==> src/rtl/evt_dispatcher_pkg.sv <==
// Shared constants, event type and arbiter helper for the event dispatcher.
package evt_dispatcher_pkg;

  localparam int NUM_CH_DEF       = 4;
  localparam int PACKET_BITS_DEF  = 72;
  localparam int KEY_LSB_DEF      = 8;
  localparam int EVT_BITS_DEF     = 32;
  localparam int FIFO_DEPTH_DEF   = 16;
  localparam int EVT_CNT_BITS_DEF = 10;
  localparam int TCK_CNT_BITS_DEF = 32;

  typedef logic [EVT_BITS_DEF-1:0] evt_t;

  // Channel index reached by stepping offs places past base, modulo n.
  function automatic int rr_index(input int base, input int offs, input int n);
    int s;
    s = base + offs;
    return (s >= n) ? s - n : s;
  endfunction

endpackage

==> src/rtl/evt_dispatcher_mc_fifo.sv <==
// Synchronous event FIFO; read data is the head word, consumed on rd_en.
module evt_fifo #(
  parameter int WIDTH = 32,
  parameter int DEPTH = 16
) (
  input  logic                     clk,
  input  logic                     reset_n,
  input  logic                     wr_en,
  input  logic [WIDTH-1:0]         wr_data,
  input  logic                     rd_en,
  output logic [WIDTH-1:0]         rd_data,
  output logic                     full,
  output logic                     empty,
  output logic [$clog2(DEPTH):0]   count
);
  localparam int AW = $clog2(DEPTH);

  logic [WIDTH-1:0] mem [DEPTH];
  logic [AW-1:0]    wr_ptr_reg;
  logic [AW-1:0]    rd_ptr_reg;
  logic [AW:0]      count_reg;

  // Storage carries no reset so it maps onto RAM; only the pointers are cleared.
  always_ff @(posedge clk) begin
    if (wr_en) mem[wr_ptr_reg] <= wr_data;
  end

  always_ff @(posedge clk or negedge reset_n) begin
    if (!reset_n) begin
      wr_ptr_reg <= '0;
      rd_ptr_reg <= '0;
      count_reg  <= '0;
    end else begin
      if (wr_en) wr_ptr_reg <= wr_ptr_reg + AW'(1);
      if (rd_en) rd_ptr_reg <= rd_ptr_reg + AW'(1);
      case ({wr_en, rd_en})
        2'b10:   count_reg <= count_reg + (AW+1)'(1);
        2'b01:   count_reg <= count_reg - (AW+1)'(1);
        default: count_reg <= count_reg;
      endcase
    end
  end

  assign rd_data = mem[rd_ptr_reg];
  assign full    = (count_reg == (AW+1)'(DEPTH));
  assign empty   = (count_reg == '0);
  assign count   = count_reg;

endmodule

==> src/rtl/evt_dispatcher_mc.sv <==
// Round-robin packet intake, shared event FIFO and AXI-Stream framing with size/tick close.
module evt_dispatcher_mc
  import evt_dispatcher_pkg::*;
#(
  parameter int NUM_CH       = NUM_CH_DEF,
  parameter int PACKET_BITS  = PACKET_BITS_DEF,
  parameter int KEY_LSB      = KEY_LSB_DEF,
  parameter int EVT_BITS     = EVT_BITS_DEF,
  parameter int FIFO_DEPTH   = FIFO_DEPTH_DEF,
  parameter int EVT_CNT_BITS = EVT_CNT_BITS_DEF,
  parameter int TCK_CNT_BITS = TCK_CNT_BITS_DEF
) (
  input  logic                          clk,
  input  logic                          reset_n,
  input  logic [NUM_CH*PACKET_BITS-1:0] pkt_data_in,
  input  logic [NUM_CH-1:0]             pkt_vld_in,
  output logic [NUM_CH-1:0]             pkt_rdy_out,
  input  logic [EVT_CNT_BITS-1:0]       output_size_in,
  input  logic [TCK_CNT_BITS-1:0]       output_tick_in,
  input  logic                          drop_mode_in,
  output logic [EVT_BITS-1:0]           evt_data_out,
  output logic [EVT_BITS/8-1:0]         evt_keep_out,
  output logic                          evt_last_out,
  output logic                          evt_vld_out,
  input  logic                          evt_rdy_in,
  output logic [NUM_CH-1:0]             drp_cnt_out
);
  localparam int CH_W = (NUM_CH > 1) ? $clog2(NUM_CH) : 1;
  localparam int AW   = $clog2(FIFO_DEPTH);
  localparam logic [TCK_CNT_BITS-1:0] TCK_MAX = '1;

  logic [CH_W-1:0]         rr_ptr_reg, rr_ptr_next;
  logic [CH_W-1:0]         rr_cand;
  logic [CH_W-1:0]         grant_idx;
  logic [NUM_CH-1:0]       grant;
  logic                    grant_vld;
  logic [EVT_BITS-1:0]     chan_key [NUM_CH];
  logic                    ready_en_reg;
  logic                    accept_ok, pkt_hs, fifo_wr, pkt_drop;
  logic [NUM_CH-1:0]       drp_reg;

  logic                    fifo_full, fifo_empty;
  logic [AW:0]             fifo_count;
  logic [EVT_BITS-1:0]     fifo_rd_data;

  logic                    hold_vld_reg, hold_load;
  logic [EVT_BITS-1:0]     hold_data_reg;
  logic                    pres_reg, pres_last_reg;
  logic                    frame_open_reg, first_load, out_hs, last_hs;
  logic [EVT_CNT_BITS-1:0] frame_cnt_reg, size_m1;
  logic [TCK_CNT_BITS-1:0] tick_reg;
  logic                    size_hit, tick_hit, present_ok, last_comb;
  logic                    unused_ok;

  // Lowest offset from the pointer wins, so scan offsets from high to low.
  always_comb begin
    rr_cand   = '0;
    grant_idx = rr_ptr_reg;
    grant_vld = 1'b0;
    grant     = '0;
    for (int k = NUM_CH - 1; k >= 0; k--) begin
      rr_cand = CH_W'(rr_index(int'(rr_ptr_reg), k, NUM_CH));
      if (pkt_vld_in[rr_cand]) begin
        grant_idx = rr_cand;
        grant_vld = 1'b1;
      end
    end
    if (grant_vld) grant[grant_idx] = 1'b1;
  end

  assign accept_ok = ready_en_reg && (!fifo_full || drop_mode_in);
  assign pkt_hs    = grant_vld && accept_ok;

  generate
    for (genvar gi = 0; gi < NUM_CH; gi++) begin : g_chan
      assign chan_key[gi]    = pkt_data_in[gi*PACKET_BITS + KEY_LSB +: EVT_BITS];
      assign pkt_rdy_out[gi] = grant[gi] && accept_ok;
      assign drp_cnt_out[gi] = drp_reg[gi];
    end
  endgenerate

  always_comb begin
    rr_ptr_next = rr_ptr_reg;
    if (pkt_hs)
      rr_ptr_next = (grant_idx == CH_W'(NUM_CH - 1)) ? '0 : grant_idx + CH_W'(1);
  end

  // A full FIFO still takes a word when the hold register drains it this cycle.
  assign hold_load = !fifo_empty && (!hold_vld_reg || out_hs);
  assign fifo_wr   = pkt_hs && (!fifo_full || hold_load);
  assign pkt_drop  = pkt_hs && !fifo_wr;

  evt_fifo #(
    .WIDTH (EVT_BITS),
    .DEPTH (FIFO_DEPTH)
  ) u_fifo (
    .clk     (clk),
    .reset_n (reset_n),
    .wr_en   (fifo_wr),
    .wr_data (chan_key[grant_idx]),
    .rd_en   (hold_load),
    .rd_data (fifo_rd_data),
    .full    (fifo_full),
    .empty   (fifo_empty),
    .count   (fifo_count)
  );

  // >= rather than == so a size lowered mid-frame closes the frame at once.
  assign size_m1    = (output_size_in == '0) ? '0 : output_size_in - EVT_CNT_BITS'(1);
  assign size_hit   = (frame_cnt_reg >= size_m1);
  assign tick_hit   = (output_tick_in != '0) && (tick_reg >= output_tick_in);
  assign present_ok = !fifo_empty || size_hit || tick_hit;
  assign last_comb  = size_hit || tick_hit;

  // Once presented, the word and its last flag are frozen until accepted.
  assign evt_vld_out  = hold_vld_reg && (pres_reg || present_ok);
  assign evt_last_out = evt_vld_out && (pres_reg ? pres_last_reg : last_comb);
  assign evt_data_out = hold_data_reg;
  assign evt_keep_out = {(EVT_BITS/8){evt_vld_out}};

  assign out_hs     = evt_vld_out && evt_rdy_in;
  assign last_hs    = out_hs && evt_last_out;
  assign first_load = hold_load && (!frame_open_reg || last_hs);

  always_ff @(posedge clk or negedge reset_n) begin
    if (!reset_n) begin
      ready_en_reg   <= 1'b0;
      rr_ptr_reg     <= '0;
      drp_reg        <= '0;
      hold_vld_reg   <= 1'b0;
      hold_data_reg  <= '0;
      pres_reg       <= 1'b0;
      pres_last_reg  <= 1'b0;
      frame_open_reg <= 1'b0;
      frame_cnt_reg  <= '0;
      tick_reg       <= '0;
    end else begin
      ready_en_reg  <= 1'b1;
      rr_ptr_reg    <= rr_ptr_next;
      drp_reg       <= pkt_drop ? grant : '0;
      pres_reg      <= evt_vld_out && !evt_rdy_in;
      pres_last_reg <= evt_last_out;

      if (hold_load) begin
        hold_vld_reg  <= 1'b1;
        hold_data_reg <= fifo_rd_data;
      end else if (out_hs) begin
        hold_vld_reg  <= 1'b0;
      end

      if (out_hs)
        frame_cnt_reg <= evt_last_out ? '0 : frame_cnt_reg + EVT_CNT_BITS'(1);

      if (first_load)   frame_open_reg <= 1'b1;
      else if (last_hs) frame_open_reg <= 1'b0;

      if (first_load)
        tick_reg <= '0;
      else if (frame_open_reg && !last_hs && tick_reg != TCK_MAX)
        tick_reg <= tick_reg + TCK_CNT_BITS'(1);
    end
  end

  assign unused_ok = ^{pkt_data_in, fifo_count};

endmodule
==> config.mk <==
export PLATFORM = ihp-sg13g2
export DESIGN_NAME = evt_dispatcher_mc
export DESIGN_NICKNAME = d
export VERILOG_FILES = /design/src/rtl/evt_dispatcher_pkg.sv /design/src/rtl/evt_dispatcher_mc_fifo.sv /design/src/rtl/evt_dispatcher_mc.sv
export SDC_FILE = /design/constraint.sdc
export NUM_CORES = 1
export LEC_CHECK = 0
export BUFFER_PORTS_ARGS = -buffer_cell sg13g2_buf_2
export CORE_UTILIZATION = 40
export DETAILED_ROUTE_END_ITERATION = 7
export MAX_ROUTING_LAYER = Metal4
export PLACE_DENSITY = 0.68
export SYNTH_ARGS = -nofsm -noshare
export SYNTH_HDL_FRONTEND = slang
export SYNTH_SLANG_ARGS = --single-unit
==> constraint.sdc <==
create_clock -name clk -period 3.3 [get_ports clk]
set_input_delay 0.99 -clock clk [delete_from_list [all_inputs] [get_ports clk]]
set_output_delay 0.99 -clock clk [all_outputs]
set_load 0.005 [all_outputs]
==> ihp-sg13g2_excerpts/config.mk <==
# Some lines of ihp-sg13g2/config.mk
# The design's config.mk overrides what is set with ?=.
export DONT_USE_CELLS += \
sg13g2_lgcp_1 \
sg13g2_sighold \
sg13g2_slgcp_1 \
sg13g2_dfrbp_2
export IO_PLACER_V ?= Metal2
export IO_PLACER_H ?= Metal3
export CORE_MARGIN ?= 17.5
export PLACE_DENSITY ?= 0.65
export MIN_ROUTING_LAYER    ?= Metal2
export MAX_ROUTING_LAYER    ?= Metal5
==> ihp-sg13g2_excerpts/tech.lef <==
# Some lines of ihp-sg13g2/lef/sg13g2_tech.lef
LAYER Metal1
  TYPE ROUTING ;
  DIRECTION HORIZONTAL ;
  PITCH 0.42 ;
  WIDTH 0.16 ;
END Metal1
LAYER Metal2
  TYPE ROUTING ;
  DIRECTION VERTICAL ;
  PITCH 0.48 ;
  WIDTH 0.20 ;
END Metal2
LAYER Metal3
  TYPE ROUTING ;
  DIRECTION HORIZONTAL ;
  PITCH 0.42 ;
  WIDTH 0.20 ;
END Metal3
LAYER Metal4
  TYPE ROUTING ;
  DIRECTION VERTICAL ;
  PITCH 0.48 ;
  WIDTH 0.20 ;
END Metal4
LAYER Metal5
  TYPE ROUTING ;
  DIRECTION HORIZONTAL ;
  PITCH 0.42 ;
  WIDTH 0.20 ;
END Metal5
# Some lines of ihp-sg13g2/lef/sg13g2_stdcell.lef
SITE CoreSite
  CLASS CORE ;
  SIZE 0.48 BY 3.78 ;
END CoreSite
==> ihp-sg13g2_excerpts/setRC.tcl <==
# Some lines of ihp-sg13g2/setRC.tcl
# kohm/um and pF/um, for estimates until the routed wires are extracted.
set_layer_rc -layer Metal2 -resistance 2.53519E-03 -capacitance 1.69121E-04
set_layer_rc -layer Metal3 -resistance 1.54329E-03 -capacitance 1.82832E-04
set_layer_rc -layer Metal4 -resistance 6.31424E-04 -capacitance 1.66454E-04
set_layer_rc -layer Metal5 -resistance 6.84051E-04 -capacitance 8.57431E-05
set_wire_rc -signal -resistance 2.07259E-03 -capacitance 1.73072E-04
set_wire_rc -clock -resistance 2.48603E-03 -capacitance 1.44812E-04
==> ihp-sg13g2_excerpts/cells.lib <==
/* Parts of the Liberty data used for synthesis and timing (excerpt, values as in the source). It
   holds, for a selection of cell families, the type with the most total area after synthesis. It
   also covers part of the worst setup path after layout. Some of that path's arcs have their delay
   table, in full. Where several tables fit an arc's edges, the slowest sets its delay; tables that
   set no delay on this path are left out. Other cells, attributes and tables are omitted. */
/* ihp-sg13g2/lib/sg13g2_stdcell_typ_1p20V_25C.lib */
library (sg13g2_stdcell_typ_1p20V_25C) {
  delay_model : table_lookup;
  capacitive_load_unit (1,pf);
  leakage_power_unit : "1pW";
  time_unit : "1ns";
  voltage_unit : "1V";
  nom_temperature : 25;
  nom_voltage : 1.2;
  operating_conditions (sg13g2_stdcell_typ_1p20V_25C) {
    process : 1;
    temperature : 25;
    voltage : 1.2;
  }
  lu_table_template (TIMING_DELAY_7x7ds1) {
    variable_1 : input_net_transition;
    variable_2 : total_output_net_capacitance;
  }
  cell (sg13g2_a221oi_1) {
    area : 14.5152;
    cell_leakage_power : 157.856;
    pin (Y) {
      direction : "output";
      function : "!((A1*A2)+(B1*B2)+C1)";
      max_capacitance : 0.3;
    }
    pin (A1) {
      direction : "input";
      capacitance : 0.00296655;
      rise_capacitance : 0.00294125;
      fall_capacitance : 0.00299185;
    }
    pin (A2) {
      direction : "input";
      capacitance : 0.00300247;
      rise_capacitance : 0.00305076;
      fall_capacitance : 0.00295419;
    }
    pin (B1) {
      direction : "input";
      capacitance : 0.00292453;
      rise_capacitance : 0.00291621;
      fall_capacitance : 0.00293285;
    }
    pin (B2) {
      direction : "input";
      capacitance : 0.00302059;
      rise_capacitance : 0.00308525;
      fall_capacitance : 0.00295594;
    }
    pin (C1) {
      direction : "input";
      capacitance : 0.0028559;
      rise_capacitance : 0.00293337;
      fall_capacitance : 0.00277843;
    }
  }
  cell (sg13g2_and3_2) {
    area : 12.7008;
    pin (X) {
      direction : "output";
      function : "(A*B*C)";
      max_capacitance : 0.6;
      timing () {
        related_pin : "B";
        timing_sense : positive_unate;
        timing_type : combinational;
        cell_fall (TIMING_DELAY_7x7ds1) {
          index_1 ("0.0186, 0.0966, 0.174, 0.3294, 0.6408, 1.263, 2.5074");
          index_2 ("0.001, 0.0468, 0.078, 0.1296, 0.216, 0.36, 0.6");
          values ( \
            "0.078297, 0.144475, 0.180176, 0.238039, 0.33435, 0.494531, 0.761176", \
            "0.118345, 0.185315, 0.221206, 0.279122, 0.375452, 0.535617, 0.802182", \
            "0.146979, 0.216022, 0.252132, 0.310088, 0.406463, 0.566555, 0.832981", \
            "0.18969, 0.263063, 0.299289, 0.35718, 0.453506, 0.613387, 0.880049", \
            "0.249713, 0.332529, 0.369651, 0.427609, 0.523484, 0.683373, 0.950024", \
            "0.324979, 0.423042, 0.462501, 0.521791, 0.617211, 0.77615, 1.0414", \
            "0.417819, 0.536143, 0.58082, 0.643552, 0.739441, 0.897913, 1.16273" \
          );
        }
      }
    }
    pin (A) {
      direction : "input";
      capacitance : 0.00255446;
      rise_capacitance : 0.00255073;
      fall_capacitance : 0.00255819;
    }
    pin (B) {
      direction : "input";
      capacitance : 0.00252396;
      rise_capacitance : 0.00257083;
      fall_capacitance : 0.00247709;
    }
    pin (C) {
      direction : "input";
      capacitance : 0.00252784;
      rise_capacitance : 0.00258596;
      fall_capacitance : 0.00246972;
    }
  }
  cell (sg13g2_buf_4) {
    area : 14.5152;
    cell_leakage_power : 337.354;
    pin (X) {
      direction : "output";
      function : "A";
      max_capacitance : 1.2;
    }
    pin (A) {
      direction : "input";
      capacitance : 0.00370215;
      rise_capacitance : 0.0038592;
      fall_capacitance : 0.00354511;
    }
  }
  cell (sg13g2_dfrbpq_1) {
    area : 48.9888;
    cell_leakage_power : 510.516;
    pin (Q) {
      direction : "output";
      function : "IQ";
      max_capacitance : 0.3;
    }
    pin (CLK) {
      direction : "input";
      capacitance : 0.00276968;
      rise_capacitance : 0.00296935;
      fall_capacitance : 0.00253673;
    }
    pin (D) {
      direction : "input";
      capacitance : 0.00141962;
      rise_capacitance : 0.00140953;
      fall_capacitance : 0.00142972;
    }
    pin (RESET_B) {
      direction : "input";
      capacitance : 0.00508666;
      rise_capacitance : 0.00509659;
      fall_capacitance : 0.00507838;
    }
    ff (IQ,IQN) {
      clear : "RESET_B'";
      clocked_on : "CLK";
      next_state : "D";
    }
  }
  cell (sg13g2_mux2_1) {
    area : 18.144;
    cell_leakage_power : 246.339;
    pin (X) {
      direction : "output";
      function : "(!S*A0)+(S*A1)";
      max_capacitance : 0.3;
    }
    pin (A0) {
      direction : "input";
      capacitance : 0.00278055;
      rise_capacitance : 0.00282301;
      fall_capacitance : 0.00273808;
    }
    pin (A1) {
      direction : "input";
      capacitance : 0.00288461;
      rise_capacitance : 0.0029269;
      fall_capacitance : 0.00284232;
    }
    pin (S) {
      direction : "input";
      capacitance : 0.00505031;
      rise_capacitance : 0.00509659;
      fall_capacitance : 0.00500403;
    }
  }
  cell (sg13g2_xor2_1) {
    area : 14.5152;
    pin (X) {
      direction : "output";
      function : "(A^B)";
      max_capacitance : 0.3;
      timing () {
        related_pin : "A";
        timing_sense : positive_unate;
        timing_type : combinational;
        when : "!B";
        cell_fall (TIMING_DELAY_7x7ds1) {
          index_1 ("0.0186, 0.0966, 0.174, 0.3294, 0.6408, 1.263, 2.5074");
          index_2 ("0.001, 0.0234, 0.039, 0.0648, 0.108, 0.18, 0.3");
          values ( \
            "0.0876569, 0.14919, 0.184604, 0.242274, 0.338195, 0.498148, 0.764441", \
            "0.116582, 0.179129, 0.214719, 0.272396, 0.368409, 0.528318, 0.794548", \
            "0.136023, 0.200303, 0.236138, 0.293985, 0.390034, 0.549977, 0.81617", \
            "0.163493, 0.231387, 0.267732, 0.325972, 0.422253, 0.582286, 0.848592", \
            "0.200369, 0.275194, 0.312101, 0.370525, 0.467085, 0.627113, 0.893646", \
            "0.24492, 0.331652, 0.371307, 0.431074, 0.527331, 0.686868, 0.953072", \
            "0.297372, 0.403567, 0.447461, 0.510673, 0.610219, 0.771022, 1.03849" \
          );
        }
      }
    }
    pin (A) {
      direction : "input";
      capacitance : 0.00574527;
      rise_capacitance : 0.00581365;
      fall_capacitance : 0.00567688;
    }
    pin (B) {
      direction : "input";
      capacitance : 0.00513561;
      rise_capacitance : 0.00521677;
      fall_capacitance : 0.00505445;
    }
  }
}
# The excerpt's cells in the synthesized netlist
[synth_cells_by_type]
columns = ["cell_type", "n", "total_area_um2"]
rows = [
  ["dfrbpq_1", 610, 29883.2],
  ["mux2_1", 546, 9906.6],
  ["buf_4", 71, 1030.6],
  ["a221oi_1", 42, 609.6],
  ["xor2_1", 8, 116.1],
  ["and3_2", 1, 12.7],
  ["types not in the excerpt (31)", 950, 14411.5],
  ["total", 2228, 55970.3],
]

# Slew, load and delay along the final worst setup path
# With extracted wires. A load is pins plus wire; the timer also models wire resistance, so a delay can differ from the table's value at that load.
[layout_path_start]
kind = "input -> output"
port_arrival_ns = 0.9900
[layout_path_arcs]
columns = ["cell_type", "arc", "edges", "wire_delay_in_ns", "input_slew_ns", "output_load_pF", "arc_delay_ns"]
rows = [
  ["buf_2", "A->X", "fall->fall", 0.0000, 0.0001, 0.0149, 0.0709],
  ["xor2_1", "A->X", "fall->fall", 0.0003, 0.0343, 0.0053, 0.1054],
  ["a221oi_1", "C1->Y", "fall->rise", 0.0000, 0.0640, 0.0070, 0.1225],
  ["nand4_1", "C->Y", "rise->fall", 0.0000, 0.1571, 0.0089, 0.1852],
  ["buf_2", "A->X", "fall->fall", 0.0001, 0.1407, 0.0139, 0.1288],
  ["or3_1", "C->X", "fall->fall", 0.0003, 0.0372, 0.0037, 0.1286],
  ["o21ai_1", "A2->Y", "fall->rise", 0.0000, 0.0360, 0.0096, 0.1262],
  ["o21ai_1", "A2->Y", "rise->fall", 0.0001, 0.1292, 0.0138, 0.1321],
  ["and3_2", "B->X", "fall->fall", 0.0003, 0.0989, 0.0089, 0.1308],
  ["nor2_2", "B->Y", "fall->rise", 0.0001, 0.0318, 0.0240, 0.1067],
  ["buf_2", "A->X", "rise->rise", 0.0005, 0.1148, 0.0106, 0.1141],
]
[layout_path_end]
arrival_time_ns = 2.3432
t_required_ns = 2.3100
setup_slack_ns = -0.0332

==> flow_metrics.py <==
metrics = {
    "yosys": {
        "synth_commonest_cells": "dfrbpq_1 (610), mux2_1 (546), mux4_1 (192)",
        "syn_area_per_cell_um2": 25.12,
        "synth_area_mm2": 0.05597,
        "synth_most_common_cell": "dfrbpq_1",
        "yosysUniqueCellTypes": 37,
        "synth_seq_cells": 610,
        "synth_top_area_share_pct": 53.39,
        "yosys.area.top_type": "dfrbpq_1",
        "yosys_warnings": 1,
        "ys_top_cells_by_area": "dfrbpq_1 (53%), mux2_1 (18%), mux4_1 (13%)",
        "synth-main-ff-cell": "dfrbpq_1",
        "synth_cells": 2228,
        "ys_seq_area_share_pct": 53.39,
    },
    "detailed_routing": {
        "drc": 0,
        "drt-total-wl_um": 109000,
        "vias_per_cell": 6.337,
        "postRouteAntennaNets": 0,
        "drtIter0Drc": 931,
        "dr.pass1.iters": 5,
        "wl_per_cell_um": 35.27,
        "routed-via-count": 19580,
    },
    "sta": {
        "setup_ws_ns": -0.03322,
        "fin_worst_skew_ns": 0.01589,
        "period_needed_ns": 3.333,
        "worstMarginPinSlew_ns": 0.5575,
        "drv_slew": 0,
        "drv_fanout": 1,
        "setup_viol": 5,
        "rsz0062_at_grt": "yes",
        "tns_ns": -0.1525,
        "timing.slew.headroom_pct": 77.76,
        "period_share_pct": 101.0,
        "finalHoldViolCount": 0,
        "fmax_ghz": 0.3000,
    },
    "die": {
        "die-height_um": 409.1,
        "tapCellCount": 0,
        "coreArea_mm2": 0.1383,
        "start_util_pct": 40.46,
        "dieArea_mm2": 0.1673,
        "die_w_um": 409.1,
        "boundaryPins": 384,
        "rows": 98,
    },
    "critical_path": {
        "r2r_slack_ns": 0.99,
        "cp-start-kind": "input port",
        "end_kind": "output port",
        "r2r-end": "frame_cnt_reg[6]",
        "crit_fanout": 5,
        "worstPathRequired_ns": 2.31,
        "criticalPathCategory": "in2out",
        "regToRegStartpoint": "tick_reg[26]",
        "rr_worst_depth": 13,
        "crit_arrival_ns": 2.34,
    },
    "final_layout": {
        "final.fill_count": 7382,
        "ff_latch_area_mm2": 0.02988,
        "num-nets-final": 3426,
        "largest_reg_flops": 512,
        "diodes": 0,
        "final_cells": 3090,
        "drive_gt1_share_pct": 13.07,
        "syn2layout_area_growth_pct": 17.63,
        "multiInputGateArea_mm2": 0.02279,
    },
    "min_path": {
        "hp-start": "u_fifo.count[3]",
        "hold_depth": 1,
        "hp-class": "reg2reg",
        "whs_endpoint": "u_fifo.count[3]",
    },
    "outcome": {
        "status": "finished, violations left",
        "violations": "fanout limit, setup timing",
    },
    "power_and_ir_drop": {
        "powerDensity_mw_per_mm2": 470.8,
        "switching_share_pct": 22.29,
        "power.switching_mw": 6.910,
        "internal_power_mw": 24.08,
        "power_frac_seq_pct": 51.1,
        "p_leak_nw": 5033,
        "ir_worst_vdd_mv": 8.920,
        "p_comb_share_pct": 27.8,
        "p_clk_share_pct": 21.1,
    },
    "clocking": {
        "cts_buffer_depth": 3,
        "root_buffer": "buf_16",
        "hold_buffers": 0,
        "clk_pin_slew_ns": 0.02,
        "cts_num_sinks": 610,
        "cts_buffers": 94,
        "htreeDepth": 4,
        "cts_tree": "done",
        "clk_latency_ns": 0.34,
    },
    "global_route": {
        "grt_pass1_vias": 21150,
        "grt_pass1_wl_um": 163300,
        "grt.total_usage_pct": 11.45,
        "grt_max_degree": 17,
        "grt_antenna_before_repair": 0,
        "overflow": 0,
    },
    "place": {
        "dp.cells": 2984,
        "io_buffers": 223,
        "post-place-ws_ns": -0.06814,
        "gp_congestion": 0.6390,
        "dpl.hpwl_um": 83150,
    },
    "flow_run": {
        "cap_violations": 0,
    },
}
-- logic make-up after synthesis --
kind of cell / count (synthesis) / share of synthesized area [%]
other: 1 / 0.01297
buffers and inverters: 338 / 5.936
AND/OR/NAND/NOR: 349 / 5.855
multiplexers: 738 / 30.77
flip-flops: 610 / 53.39
XOR/XNOR: 28 / 0.7261
AO/OA/AOI/OAI: 164 / 3.309
-- area by class of cell --
class	instances	area share [%]
Multi-Input combinational cell	1279	34.62
Clock buffer	98	6.752
Sequential cell	610	45.39
Tie cell	513	5.655
Timing Repair Buffer	536	7.116
Inverter	54	0.4630
-- metal layers --
metal | vias up | wire [µm] | global-route usage [%]
Metal5 | - | 0 | -
Metal4 | 0 | 1897 | 0.08477
Metal3 | 336 | 46820 | 13.14
Metal2 | 9202 | 60280 | 20.71
Metal1 | 10040 | - | -
-- stage by stage --
| step | hold WS (ns) | instance area, µm² | power [mW] | util (%) |
|---|---|---|---|---|
| after CTS | 0.2934 | 65780 | 31.17 | 47.55 |
| after global routing | 0.3125 | 65840 | 32.22 | 47.59 |
| after detailed placement | 0.2866 | 61170 | 24.56 | 44.22 |
| after floorplan | 0.2695 | 59730 | 22.27 | - |
| after global placement | 0.2807 | 61170 | 24.17 | 44.22 |
| final | 0.2925 | 65840 | 31.00 | 47.59 |
-- critical path, cell delays in order --
cell and delay, ns:
buf_2 0.07, xor2_1 0.11, a221oi_1 0.12, nand4_1 0.19, buf_2 0.13, or3_1 0.13
o21ai_1 0.13, o21ai_1 0.13, and3_2 0.13, nor2_2 0.11, buf_2 0.11
-- worst max path at each step --
stage                      endpoint                from
finish              evt_keep_out[3]  output_tick_in[20]
global route        evt_keep_out[0]   output_size_in[0]
CTS                 evt_keep_out[3]   output_size_in[0]
detailed placement  evt_keep_out[3]  output_tick_in[16]
global placement    evt_keep_out[0]  output_tick_in[17]
floorplan           evt_keep_out[0]   output_size_in[2]
-- power by group through the flow --
stage	logic (mW)	clock network, mW	registers (mW)
after floorplan	6.93	0	15.3
after global placement	8.44	0	15.7
after detailed placement	8.63	0	15.9
after CTS	8.71	6.60	15.9
after global routing	9.28	6.86	16.1
final	8.62	6.55	15.8
-- placed cells by master (no fill, tap or decap), drive strengths merged --
cell type,n
dfrbpq,610
xnor2,20
xor2,8
nand3b,5
a22oi,7
buf,634
o21ai,49
nand4,21
inv,54
nor4,14
mux2,546
or4,9
nand3,37
and3,8
mux4,192
nor2,38
or3,10
nor3,29
a21oi,38
tiehi,513
a221oi,42
or2,11
and2,25
nor2b,25
nand2b,44
a21o,28
and4,11
nand2,62
-- repair_timing --
| item | in CTS | in global routing |
|---|---|---|
| endpoints found under the setup margin | 6 | 6 |
| pin swaps | 13 | 15 |
| setup buffers | 5 | 4 |
| gates cloned | 0 | 0 |
| resized for setup | 9 | 4 |
No activity file was read; power rests on OpenSTA's default activity.
